### src/rtl/cpu_hazard_scoreboard_pkg.sv
// rtl/cpu_hazard_scoreboard_pkg.sv - shared constants and types for the hazard scoreboard
//
// Purpose: forwarding select codes, PC/result source codes used by the hazard
//          logic, and a bundle type for the individual stall causes.
// Ports:   none (package).

package cpu_hazard_scoreboard_pkg;

    // E-stage operand forwarding selects
    localparam logic [1:0] FORWARD_NONE      = 2'b00;
    localparam logic [1:0] FORWARD_WRITEBACK = 2'b01;
    localparam logic [1:0] FORWARD_MEMORY    = 2'b10;

    // PC source: anything other than PC+4 redirects fetch
    localparam logic [2:0] PC_SRC_PC_PLUS_4  = 3'b000;

    // Result source: data memory marks a load
    localparam logic [2:0] RESULT_SRC_DATA   = 3'b001;

    // Individual reasons the D stage must hold
    typedef struct packed {
        logic lw_stall;
        logic lu_raw;
        logic lu_full;
        logic csr_stall;
    } hazard_t;

    function automatic logic any_hazard(input hazard_t h);
        return h.lw_stall | h.lu_raw | h.lu_full | h.csr_stall;
    endfunction

endpackage

### src/rtl/cpu_scoreboard.sv
// rtl/cpu_scoreboard.sv - pending-register scoreboard for long-latency units
//
// Purpose: tracks which architectural registers await a result from a
//          variable-latency unit, counts ops in flight and flags protocol
//          violations (sticky).
// Ports:
//   clk, rst_n              clock, asynchronous active-low reset
//   i_issue, i_issue_rd     op dispatched, destination register
//   i_done, i_done_rd       op completed, destination register
//   i_rd_a/o_pend_a         combinational read port A
//   i_rd_b/o_pend_b         combinational read port B
//   i_waw_rd/o_pend_waw     combinational read port for WAW checks
//   o_count                 ops currently outstanding
//   o_error                 sticky protocol violation

module cpu_scoreboard #(
    parameter  int NUM_REGS        = 32,
    parameter  int MAX_OUTSTANDING = 4,
    localparam int REG_W           = $clog2(NUM_REGS),
    localparam int CNT_W           = $clog2(MAX_OUTSTANDING + 1)
) (
    input  logic             clk,
    input  logic             rst_n,
    input  logic             i_issue,
    input  logic [REG_W-1:0] i_issue_rd,
    input  logic             i_done,
    input  logic [REG_W-1:0] i_done_rd,
    input  logic [REG_W-1:0] i_rd_a,
    input  logic [REG_W-1:0] i_rd_b,
    input  logic [REG_W-1:0] i_waw_rd,
    output logic             o_pend_a,
    output logic             o_pend_b,
    output logic             o_pend_waw,
    output logic [CNT_W-1:0] o_count,
    output logic             o_error
);

    localparam logic [CNT_W-1:0] CNT_MAX = CNT_W'(MAX_OUTSTANDING);

    logic [NUM_REGS-1:0] r_pending;
    logic [CNT_W-1:0]    r_count;
    logic                r_error;

    logic [NUM_REGS-1:0] w_pending_next;
    logic                w_full;
    logic                w_inc;
    logic                w_dec;
    logic                w_err_now;

    assign w_full = (r_count == CNT_MAX);
    // A completion with nothing in flight is bogus and must not wrap the count.
    assign w_dec  = i_done && (r_count != '0);
    // A completion in the same cycle frees a slot, so a full-count issue is legal then.
    assign w_inc  = i_issue && (!w_full || w_dec);

    assign w_err_now = (i_done && (r_count == '0))
                     || (i_done && (i_done_rd != '0) && !r_pending[i_done_rd])
                     || (i_issue && w_full && !w_dec);

    // Clear before set: an issue and completion to the same register keep it pending.
    always_comb begin
        w_pending_next = r_pending;
        if (i_done) begin
            w_pending_next[i_done_rd] = 1'b0;
        end
        if (i_issue) begin
            w_pending_next[i_issue_rd] = 1'b1;
        end
        w_pending_next[0] = 1'b0;
    end

    always_ff @(posedge clk or negedge rst_n) begin
        if (!rst_n) begin
            r_pending <= '0;
            r_count   <= '0;
            r_error   <= 1'b0;
        end else begin
            r_pending <= w_pending_next;
            case ({w_inc, w_dec})
                2'b10:   r_count <= r_count + 1'b1;
                2'b01:   r_count <= r_count - 1'b1;
                default: r_count <= r_count;
            endcase
            if (w_err_now) begin
                r_error <= 1'b1;
            end
        end
    end

    assign o_pend_a   = r_pending[i_rd_a];
    assign o_pend_b   = r_pending[i_rd_b];
    assign o_pend_waw = r_pending[i_waw_rd];
    assign o_count    = r_count;
    assign o_error    = r_error;

endmodule

### src/rtl/cpu_hazard_scoreboard.sv
// rtl/cpu_hazard_scoreboard.sv - five-stage hazard unit with long-latency scoreboard
//
// Purpose: E-stage forwarding, load-use / long-latency RAW+WAW / capacity / CSR
//          drain stalls, jump and interrupt flushes, interrupt-ready handshake.
// Ports:
//   clk, rst_n                          clock, asynchronous active-low reset
//   rs1_d, rs2_d, rd_d, lu_req_d        D-stage fields, D op is long-latency
//   rs1_e, rs2_e, rd_e                  E-stage fields
//   pc_src_e, result_src_e              E-stage control (jump, load)
//   csr_write_e, lu_issue_e             E-stage CSR write, long op dispatch
//   reg_write_m, rd_m                   M-stage destination
//   reg_write_w, rd_w                   W-stage destination
//   lu_done, lu_rd                      long unit writeback
//   int_ack                             interrupt taken
//   forward_a_e, forward_b_e            forwarding selects
//   stall_f, stall_d, flush_d/e/m       pipeline control
//   int_ready                           safe point for interrupt entry
//   sb_error                            sticky scoreboard protocol violation

module cpu_hazard_scoreboard
    import cpu_hazard_scoreboard_pkg::*;
#(
    parameter  int NUM_REGS        = 32,
    parameter  int MAX_OUTSTANDING = 4,
    parameter  int CSR_DRAIN       = 2,
    localparam int REG_W           = $clog2(NUM_REGS)
) (
    input  logic             clk,
    input  logic             rst_n,
    input  logic [REG_W-1:0] rs1_d,
    input  logic [REG_W-1:0] rs2_d,
    input  logic [REG_W-1:0] rd_d,
    input  logic             lu_req_d,
    input  logic [REG_W-1:0] rs1_e,
    input  logic [REG_W-1:0] rs2_e,
    input  logic [REG_W-1:0] rd_e,
    input  logic [2:0]       pc_src_e,
    input  logic [2:0]       result_src_e,
    input  logic             csr_write_e,
    input  logic             lu_issue_e,
    input  logic             reg_write_m,
    input  logic [REG_W-1:0] rd_m,
    input  logic             reg_write_w,
    input  logic [REG_W-1:0] rd_w,
    input  logic             lu_done,
    input  logic [REG_W-1:0] lu_rd,
    input  logic             int_ack,
    output logic [1:0]       forward_a_e,
    output logic [1:0]       forward_b_e,
    output logic             stall_f,
    output logic             stall_d,
    output logic             flush_d,
    output logic             flush_e,
    output logic             flush_m,
    output logic             int_ready,
    output logic             sb_error
);

    localparam int CNT_W = $clog2(MAX_OUTSTANDING + 1);
    localparam int DR_W  = $clog2(CSR_DRAIN + 1);

    localparam logic [CNT_W:0]  CNT_LIMIT = (CNT_W + 1)'(MAX_OUTSTANDING);
    localparam logic [DR_W-1:0] DR_LOAD   = DR_W'(CSR_DRAIN);

    logic [DR_W-1:0]  r_drain;

    logic             w_pend_rs1;
    logic             w_pend_rs2;
    logic             w_pend_rd;
    logic [CNT_W-1:0] w_count;
    logic [CNT_W:0]   w_count_ahead;
    logic             w_jump_flush;
    logic             w_hz;
    hazard_t          w_haz;

    // M holds the younger result, so it wins over W; x0 is hardwired zero.
    function automatic logic [1:0] fwd_sel(
        input logic [REG_W-1:0] src,
        input logic             wm,
        input logic [REG_W-1:0] dm,
        input logic             ww,
        input logic [REG_W-1:0] dw
    );
        if (src == '0)             return FORWARD_NONE;
        if (wm && (dm == src))     return FORWARD_MEMORY;
        if (ww && (dw == src))     return FORWARD_WRITEBACK;
        return FORWARD_NONE;
    endfunction

    // A D-stage register conflicts if it is pending or is being claimed by E right now.
    function automatic logic lu_conflict(input logic [REG_W-1:0] r, input logic pend);
        return (r != '0) && (pend || (lu_issue_e && (r == rd_e)));
    endfunction

    cpu_scoreboard #(
        .NUM_REGS        (NUM_REGS),
        .MAX_OUTSTANDING (MAX_OUTSTANDING)
    ) u_sb (
        .clk        (clk),
        .rst_n      (rst_n),
        .i_issue    (lu_issue_e && !int_ack),
        .i_issue_rd (rd_e),
        .i_done     (lu_done),
        .i_done_rd  (lu_rd),
        .i_rd_a     (rs1_d),
        .i_rd_b     (rs2_d),
        .i_waw_rd   (rd_d),
        .o_pend_a   (w_pend_rs1),
        .o_pend_b   (w_pend_rs2),
        .o_pend_waw (w_pend_rd),
        .o_count    (w_count),
        .o_error    (sb_error)
    );

    assign forward_a_e = fwd_sel(rs1_e, reg_write_m, rd_m, reg_write_w, rd_w);
    assign forward_b_e = fwd_sel(rs2_e, reg_write_m, rd_m, reg_write_w, rd_w);

    assign w_jump_flush  = (pc_src_e != PC_SRC_PC_PLUS_4);
    // Count as it will be once the op currently in E has dispatched.
    assign w_count_ahead = {1'b0, w_count} + {{CNT_W{1'b0}}, lu_issue_e};

    assign w_haz.lw_stall  = (result_src_e == RESULT_SRC_DATA)
                           && ((rs1_d == rd_e) || (rs2_d == rd_e));
    assign w_haz.lu_raw    = lu_conflict(rs1_d, w_pend_rs1)
                           || lu_conflict(rs2_d, w_pend_rs2)
                           || lu_conflict(rd_d,  w_pend_rd);
    assign w_haz.lu_full   = lu_req_d && (w_count_ahead >= CNT_LIMIT);
    assign w_haz.csr_stall = csr_write_e || (r_drain != '0);

    assign w_hz = any_hazard(w_haz);

    always_ff @(posedge clk or negedge rst_n) begin
        if (!rst_n) begin
            r_drain <= '0;
        end else if (int_ack) begin
            r_drain <= '0;
        end else if (csr_write_e) begin
            r_drain <= DR_LOAD;
        end else if (r_drain != '0) begin
            r_drain <= r_drain - 1'b1;
        end
    end

    // Interrupt entry overrides everything: squash D/E/M and let fetch redirect.
    always_comb begin
        stall_f = 1'b0;
        stall_d = 1'b0;
        flush_d = 1'b0;
        flush_e = 1'b0;
        flush_m = 1'b0;
        if (int_ack) begin
            flush_d = 1'b1;
            flush_e = 1'b1;
            flush_m = 1'b1;
        end else begin
            flush_d = w_jump_flush;
            flush_e = w_jump_flush | w_hz;
            stall_f = w_hz;
            stall_d = w_hz;
        end
    end

    assign int_ready = (w_count == '0) && !w_haz.csr_stall;

endmodule
### config.mk
export PLATFORM = asap7
export DESIGN_NAME = cpu_hazard_scoreboard
export DESIGN_NICKNAME = d
export VERILOG_FILES = /design/src/rtl/cpu_hazard_scoreboard_pkg.sv /design/src/rtl/cpu_scoreboard.sv /design/src/rtl/cpu_hazard_scoreboard.sv
export SDC_FILE = /design/constraint.sdc
export NUM_CORES = 1
export LEC_CHECK = 0
export ABC_CLOCK_PERIOD_IN_PS = 550
export BUFFER_PORTS_ARGS = -buffer_cell BUFx4_ASAP7_75t_R
export CAP_MARGIN = 0
export CORE_MARGIN = 1.5
export CORE_UTILIZATION = 45
export CORNER = BC
export DETAILED_ROUTE_END_ITERATION = 16
export PLACE_DENSITY_LB_ADDON = 0.05
export SLEW_MARGIN = 20
export SYNTH_ARGS = -nofsm -noshare
export SYNTH_HDL_FRONTEND = slang
export SYNTH_SLANG_ARGS = --single-unit
### constraint.sdc
# times in ps, capacitances in fF
create_clock -name clk -period 550 [get_ports clk]
set_input_delay 110 -clock clk [delete_from_list [all_inputs] [get_ports clk]]
set_output_delay 110 -clock clk [all_outputs]
set_load 3 [all_outputs]
==> impl_metrics.toml, run 1 <==
[worst_setup_path]
cp_num_buf_inv = 2
critPathKind = "in2out"
timing.critical_path.fanout_max = 30
critical_path.cell_chain = "BUFx4 > AND2x2 > AO21x1 > AO22x1 > OA211x2 > AO211x2 > OA211x2 > NAND3x2 > BUFx4"
critical_path.startpoint_type = "input pin"
critPathMaxStageDelay_ps = 32
cpMaxStageDelayCell = "OA211x2_ASAP7_75t_R"
timing.critical_path.required_ps = 440
end_kind = "output port"
rrSetupSlack_ps = 346
worstPathArrival_ps = 312
crit_family = "compound AO/OA/AOI/OAI gates"

[routing]
route.m3.wl_um = 817
wl_m4_um = 150
route.final.wire_length_um = 1680
antenna_left = 0
first_pass_iters = 5
route.detailed.wl_per_inst_um = 2.51
number_of_drc_violations_after_detailed_routing = 0
number_of_vias_per_cell_after_detailed_routing = 7.54
detail_route.wirelength.m2_um = 642
via_count = 5062
drt_iter0_markers = 182

[cts]
cts_num_sinks = 37
postCtsSetupBuffers = 0
cts.hold.buffers_added = 0
numCtsBuffers = 5
path_clk_slew_ps = 18
ctsLongestPathBuffers = 2
ctsHtreeMaxLevel = 2
root_buffer_cell = "BUFx4_ASAP7_75t_R"
post_cts.resized_instances = 0
cts_tree = "done"
clock_latency_at_the_later_pin_of_the_worst_skew_pair_ps = 44

[yosys]
mappedNetlistArea_um2 = 60.0
post_synth_main_area_contributors = "DFFASRHQNx1_ASAP7_75t_R, OA211x2_ASAP7_75t_R, NAND2x1_ASAP7_75t_R"
synth_compound_area_share_pct = 33.6
dominant_register_cell_in_the_synthesized_netlist = "DFFASRHQNx1_ASAP7_75t_R"
synth.avg_cell_area_um2 = 0.118
synth_seq_cells = 37
synth.top_cell.area_share_pct = 23.4
combinational_family_with_the_most_area_after_synthesis = "compound AO/OA/AOI/OAI gates"
synth_largest_area_cell = "DFFASRHQNx1_ASAP7_75t_R"
synth-xor-area-share_pct = 8.91
number_of_distinct_library_cell_variants_in_the_gate_level_netlist_after_synthesis = 35
yosys.area_share.adder_pct = 0
yosysWarnings = 1
synth-simple-area-share_pct = 24.1
number_of_instances_in_the_synthesized_netlist = 508
postSynth.asyncResetShare_pct = 100
ys_seq_area_share_pct = 23.4

[grt]
grt_use_total_pct = 9.61
grt_first_pass_wirelength_um = 2530
first_global_vias = 4620
grt_overflow_total = 0
grt_max_degree = 38

[outcome]
outcome = "finished, final reports clean"

[placement]
gp_routability_congestion = 0.596
numPortBuffers = 70
dpl_worst_slack_ps = 129
dp_hpwl_um = 1310

[layout]
n_fill_cell = 725
fraction_of_layout_cells_with_a_size_suffix_above_1_pct = 36.5
finalNetCount = 646
layout.cells.most_common = "BUFx4_ASAP7_75t_R"
seq_area_um2 = 14.0
final_cell_mix = "BUFx4_ASAP7_75t_R, INVx1_ASAP7_75t_R, NAND2x1_ASAP7_75t_R, AO21x1_ASAP7_75t_R, OA211x2_ASAP7_75t_R"
insertedDiodeCount = 0
multi_input_area_um2 = 40.0
syn_to_final_growth_pct = 15.2

[die]
io_pins = 71
die_w_um = 14.6
dieArea_um2 = 212
initial_utilization_pct = 46.0
die_height_um = 14.6
fp-row-count = 42
core_region_area_um2 = 130

[timing]
skew_ps = 2.50
tightest_slew_ps = 77.8
fmaxAchievable_mhz = 2370
finalSetupViolations = 0
rel_slew_slack_pct = 75.7
setup-tns-final_ps = 0
fin_crit_ps = 422
finalWorstSetupSlack_ps = 128
final.period_utilization_pct = 76.7
final-hold-violation-count = 0
maxSlewViolCount = 0
grt_setup_unrepaired = "false"

[pwr]
cellPowerDensity_nw_per_um2 = 6660
peak_supply_drop_mv = 2.24
power.static_leakage_nw = 39.6

[run]
drv.max_cap_violation_count = 0

[min_path]
holdCritPathClass = "reg2reg"
==> synthesized netlist by cell type, types with 4 or more instances <==
cell type	instances
INVx1_ASAP7_75t_R	65
NAND2x1_ASAP7_75t_R	55
AO21x1_ASAP7_75t_R	47
OA211x2_ASAP7_75t_R	45
DFFASRHQNx1_ASAP7_75t_R	37
OAI21x1_ASAP7_75t_R	34
AND3x1_ASAP7_75t_R	30
OA21x2_ASAP7_75t_R	29
XNOR2x2_ASAP7_75t_R	29
BUFx2_ASAP7_75t_R	23
AND2x2_ASAP7_75t_R	22
AOI21x1_ASAP7_75t_R	13
OR3x1_ASAP7_75t_R	13
AND4x1_ASAP7_75t_R	10
OR4x1_ASAP7_75t_R	9
BUFx3_ASAP7_75t_R	5
NOR2x1_ASAP7_75t_R	5
BUFx6f_ASAP7_75t_R	4
XNOR2x1_ASAP7_75t_R	4
==> final cells by class <==
| class | count | share of cell area [%] |
|---|---|---|
| tie | 37 | 2.34 |
| multi-input combinational | 369 | 57.8 |
| timing repair buffer | 70 | 10.3 |
| inverter | 66 | 4.21 |
| clock inverter | 1 | 0.148 |
| sequential | 37 | 20.3 |
| clock buffer | 7 | 1.33 |
| tap | 84 | 3.54 |
==> worst paths after layout <==
kind | from | end | cells after the start
worst max-delay path | rd_d[0] | flush_e | 9
min in group asynchronous | rst_n | u_sb.r_pending[27] | 1
worst max register to register | u_sb.r_pending[7] | u_sb.o_error | 7
worst min register to register | u_sb.r_pending[4] | u_sb.r_pending[4] | 2
worst min-delay path | u_sb.r_pending[4] | u_sb.r_pending[4] | 2
max in group asynchronous | rst_n | u_sb.r_pending[31] | 1
==> per-layer routing <==
| metal | vias up | track usage [%] |
|---|---|---|
| M1 | 1880 | - |
| M2 | 2794 | 21.6 |
| M3 | 326 | 19.1 |
| M4 | 60 | 2.73 |
| M5 | 2 | 3.30 |
| M6 | 0 | 0 |
| M7 | - | 0 |
==> worst min-delay path: stages (launching register included) <==
cell and delay, ps:
DFFASRHQNx1_ASAP7_75t_R 42, AO21x1_ASAP7_75t_R 13, OAI21x1_ASAP7_75t_R 5
==> through the flow <==
step	total power [mW]	util, %	cell area (µm²)	instances	hold WS (ps)
final	0.460	53.0	69.2	671	46.8
after global routing	0.476	53.0	69.2	671	48.7
after CTS	0.460	53.0	69.2	671	46.9
after detailed placement	0.380	52.3	68.2	663	46.6
after global placement	0.379	52.3	68.2	663	46.4
after floorplan	0.332	-	61.6	544	45.3
==> report_power, final <==
| group | switching [mW] | internal, mW | leakage [nW] |
|---|---|---|---|
| Sequential | 0.0462 | 0.122 | 4.43 |
| Combinational | 0.0985 | 0.112 | 34.4 |
| Clock | 0.0376 | 0.0436 | 0.843 |
| Total | 0.182 | 0.278 | 39.6 |
==> kinds of logic (layout without fill, tap and decap cells) <==
| kind of cell | after synthesis | after routing |
|---|---|---|
| and+or+nand+nor | 154 | 154 |
| xor gates and xnor gates | 33 | 33 |
| other | 1 | 37 |
| DFF | 37 | 37 |
| buffers and inverters | 101 | 144 |
| AOI/OAI and AO/OA | 182 | 182 |
==> state kept, by name, indices dropped and copies added (netlist names) <==
register	flops
r_drain	2
u_sb.o_count	3
u_sb.o_error	1
u_sb.r_pending	31
(Power assumes the default switching activity.)
==> run 2, diff against run 1 <==
ABC_AREA = 1   (was not set)
ABC_CLOCK_PERIOD_IN_PS = 380   (was 550)
clock period = 380 ps   (was 550 ps; I/O delays follow)
==> run 2 against run 1 <==
Via count fell by 1.1%; clock skew rose by 0.53 ps; total power rose by 52%; clock-buffer cell count fell by 1; hold slack got worse by 5.5 ps; clock power rose by 37%; synthesized cell count rose by 2.6%.
==> impl_metrics.toml, run 2 <==
[timing]
finalWorstSetupSlack_ps = 39.2
grt_setup_unrepaired = "false"
final-hold-violation-count = 0
final.period_utilization_pct = 89.7
maxSlewViolCount = 0
skew_ps = 3.04
tightest_slew_ps = 88.1
finalSetupViolations = 0
rel_slew_slack_pct = 72.5
fmaxAchievable_mhz = 2930
fin_crit_ps = 341
setup-tns-final_ps = 0

[layout]
seq_area_um2 = 14.0
multi_input_area_um2 = 42.0
final_cell_mix = "BUFx4_ASAP7_75t_R, OAI21x1_ASAP7_75t_R, INVx1_ASAP7_75t_R, NOR2x1_ASAP7_75t_R, AO21x1_ASAP7_75t_R"
layout.cell_area.non_filler_um2 = 72.0
insertedDiodeCount = 0
syn_to_final_growth_pct = 14.6
finalNetCount = 669
fraction_of_layout_cells_with_a_size_suffix_above_1_pct = 26.4
flip_flop_count_of_the_largest_register_all_copies_and_words_added = 31
layout.cells.most_common = "BUFx4_ASAP7_75t_R"
largest_register = "u_sb.r_pending"
n_fill_cell = 787

[die]
io_pins = 71
dieArea_um2 = 219
core_region_area_um2 = 137
die_height_um = 14.8
initial_utilization_pct = 46.0
die_w_um = 14.8
fp-row-count = 43

[grt]
grt_max_degree = 38
first_global_vias = 4624
grt_use_total_pct = 9.28
grt_first_pass_wirelength_um = 2510
grt_overflow_total = 0

[cts]
ctsHtreeMaxLevel = 2
cts_num_sinks = 37
numCtsBuffers = 5
postCtsSetupBuffers = 0
ctsLongestPathBuffers = 2
clock_latency_at_the_later_pin_of_the_worst_skew_pair_ps = 44
cts_tree = "done"
cts.hold.buffers_added = 0
root_buffer_cell = "BUFx4_ASAP7_75t_R"
post_cts.resized_instances = 0
path_clk_slew_ps = 19

[yosys]
mappedNetlistArea_um2 = 62.8
dominant_register_cell_in_the_synthesized_netlist = "DFFASRHQNx1_ASAP7_75t_R"
synth.top_cell.area_share_pct = 22.3
synthMostInstantiatedCell = "OAI21x1_ASAP7_75t_R"
synth_top_cells_by_count = "OAI21x1_ASAP7_75t_R, INVx1_ASAP7_75t_R, NOR2x1_ASAP7_75t_R"
synth_seq_cells = 37
synth_largest_area_cell = "DFFASRHQNx1_ASAP7_75t_R"
postSynth.asyncResetShare_pct = 100
ys_seq_area_share_pct = 22.3
post_synth_main_area_contributors = "DFFASRHQNx1_ASAP7_75t_R, OAI21x1_ASAP7_75t_R, AOI21x1_ASAP7_75t_R"
synth.avg_cell_area_um2 = 0.121
yosysWarnings = 1
number_of_instances_in_the_synthesized_netlist = 521
number_of_distinct_library_cell_variants_in_the_gate_level_netlist_after_synthesis = 36

[routing]
drt_iter0_markers = 103
wl_m4_um = 136
route.detailed.wl_per_inst_um = 2.41
route.final.wire_length_um = 1680
number_of_vias_per_cell_after_detailed_routing = 7.20
detail_route.wirelength.m2_um = 669
route.m3.wl_um = 818
number_of_drc_violations_after_detailed_routing = 0
first_pass_iters = 4
via_count = 5008
antenna_left = 0

[pwr]
switching_power_total_mw = 0.304
power.static_leakage_nw = 38.1
switching_share_pct = 43.6
combPwrFrac_pct = 48.4
power_mw = 0.699
peak_supply_drop_mv = 3.44
seqPwrFrac_pct = 35.7
internal_power_mw = 0.394
cellPowerDensity_nw_per_um2 = 9700
power.clock.fraction_pct = 15.9

[placement]
dpl_worst_slack_ps = 43.1
gp_routability_congestion = 0.614
placement.cell_area_um2 = 70.9
dp_hpwl_um = 1360
numPortBuffers = 70

[min_path]
holdCritPathClass = "in2async"

[run]
drv.max_cap_violation_count = 0

[worst_setup_path]
worstPathArrival_ps = 265
reg2regPathDepth = 7
critPathKind = "in2out"
rr_endpoint = "u_sb.o_count[2]"
reg2reg_from = "u_sb.o_count[0]"
end_kind = "output port"
critical_path.startpoint_type = "input pin"
timing.critical_path.fanout_max = 17
timing.critical_path.required_ps = 304
rrSetupSlack_ps = 193

[outcome]
outcome = "finished, final reports clean"
[run 2: changes by cell type after synthesis, moves of 29 or more]
cell                 before  now
AOI21x1_ASAP7_75t_R      13   42
NAND2x1_ASAP7_75t_R      55   24
NOR2x1_ASAP7_75t_R        5   52
OA211x2_ASAP7_75t_R      45    2
OAI21x1_ASAP7_75t_R      34   71
[run 2: cells by family after synthesis]
group | Yosys count | synth area share (%)
AOI/OAI and AO/OA | 198 | 35.1
xor gates and xnor gates | 37 | 9.45
buffers and inverters | 101 | 10.7
DFF | 37 | 22.3
other | 1 | 0.0696
and+or+nand+nor | 147 | 22.3
[run 2: area by class of cell]
cell class / count / share of cell area [%]
tap: 86 / 3.48
clock buffer: 6 / 1.03
multi-input combinational: 382 / 58.3
sequential: 37 / 19.5
tie: 37 / 2.25
timing repair buffer: 70 / 9.92
inverter: 76 / 4.96
clock inverter: 2 / 0.547
[run 2: power groups by stage]
stage / registers, mW / clock network [mW] / logic [mW]
after detailed placement: 0.250 / 0 / 0.337
after CTS: 0.247 / 0.113 / 0.337
after global placement: 0.251 / 0 / 0.335
after global routing: 0.250 / 0.116 / 0.352
final: 0.249 / 0.111 / 0.338
after floorplan: 0.232 / 0 / 0.289
[run 2: worst max-delay path, stage by stage]
cell                 delay (ps)
BUFx4_ASAP7_75t_R            25
INVx2_ASAP7_75t_R            30
AO21x1_ASAP7_75t_R           25
AOI21x1_ASAP7_75t_R          10
OAI21x1_ASAP7_75t_R           9
NAND2x1_ASAP7_75t_R          13
OAI21x1_ASAP7_75t_R           9
AOI21x1_ASAP7_75t_R          12
NOR2x2_ASAP7_75t_R           14
AOI21x1_ASAP7_75t_R          12
BUFx4_ASAP7_75t_R            21
[run 2: metrics by stage]
stage | utilization (%) | hold WS [ps] | cells
2_1_floorplan | - | 45.3 | 557
3_3_place_gp | 51.8 | 46.4 | 688
3_5_place_dp | 51.8 | 47.4 | 688
4_1_cts | 52.7 | 41.8 | 696
5_1_grt | 52.7 | 40.2 | 696
6_report | 52.7 | 41.2 | 696
[run 2: worst max path at each step]
| stage | from | end | slack, ps | cells past startpoint |
|---|---|---|---|---|
| after floorplan | rs1_d[0] | stall_f | 76 | 12 |
| after global placement | rs2_d[0] | stall_d | 45 | 11 |
| after detailed placement | rs2_d[0] | stall_f | 43 | 11 |
| after CTS | rs2_d[0] | stall_f | 43 | 11 |
| after global routing | rs2_d[0] | stall_f | 33 | 11 |
| final | rs2_d[0] | stall_d | 39 | 11 |
[run 2: per-layer routing]
layer / GRT usage, % / part of all wire, %
M7: 0 / 0
M6: 0 / 0
M5: 1.96 / 3.1
M4: 2.01 / 8.1
M3: 18.9 / 49
M2: 22.0 / 40
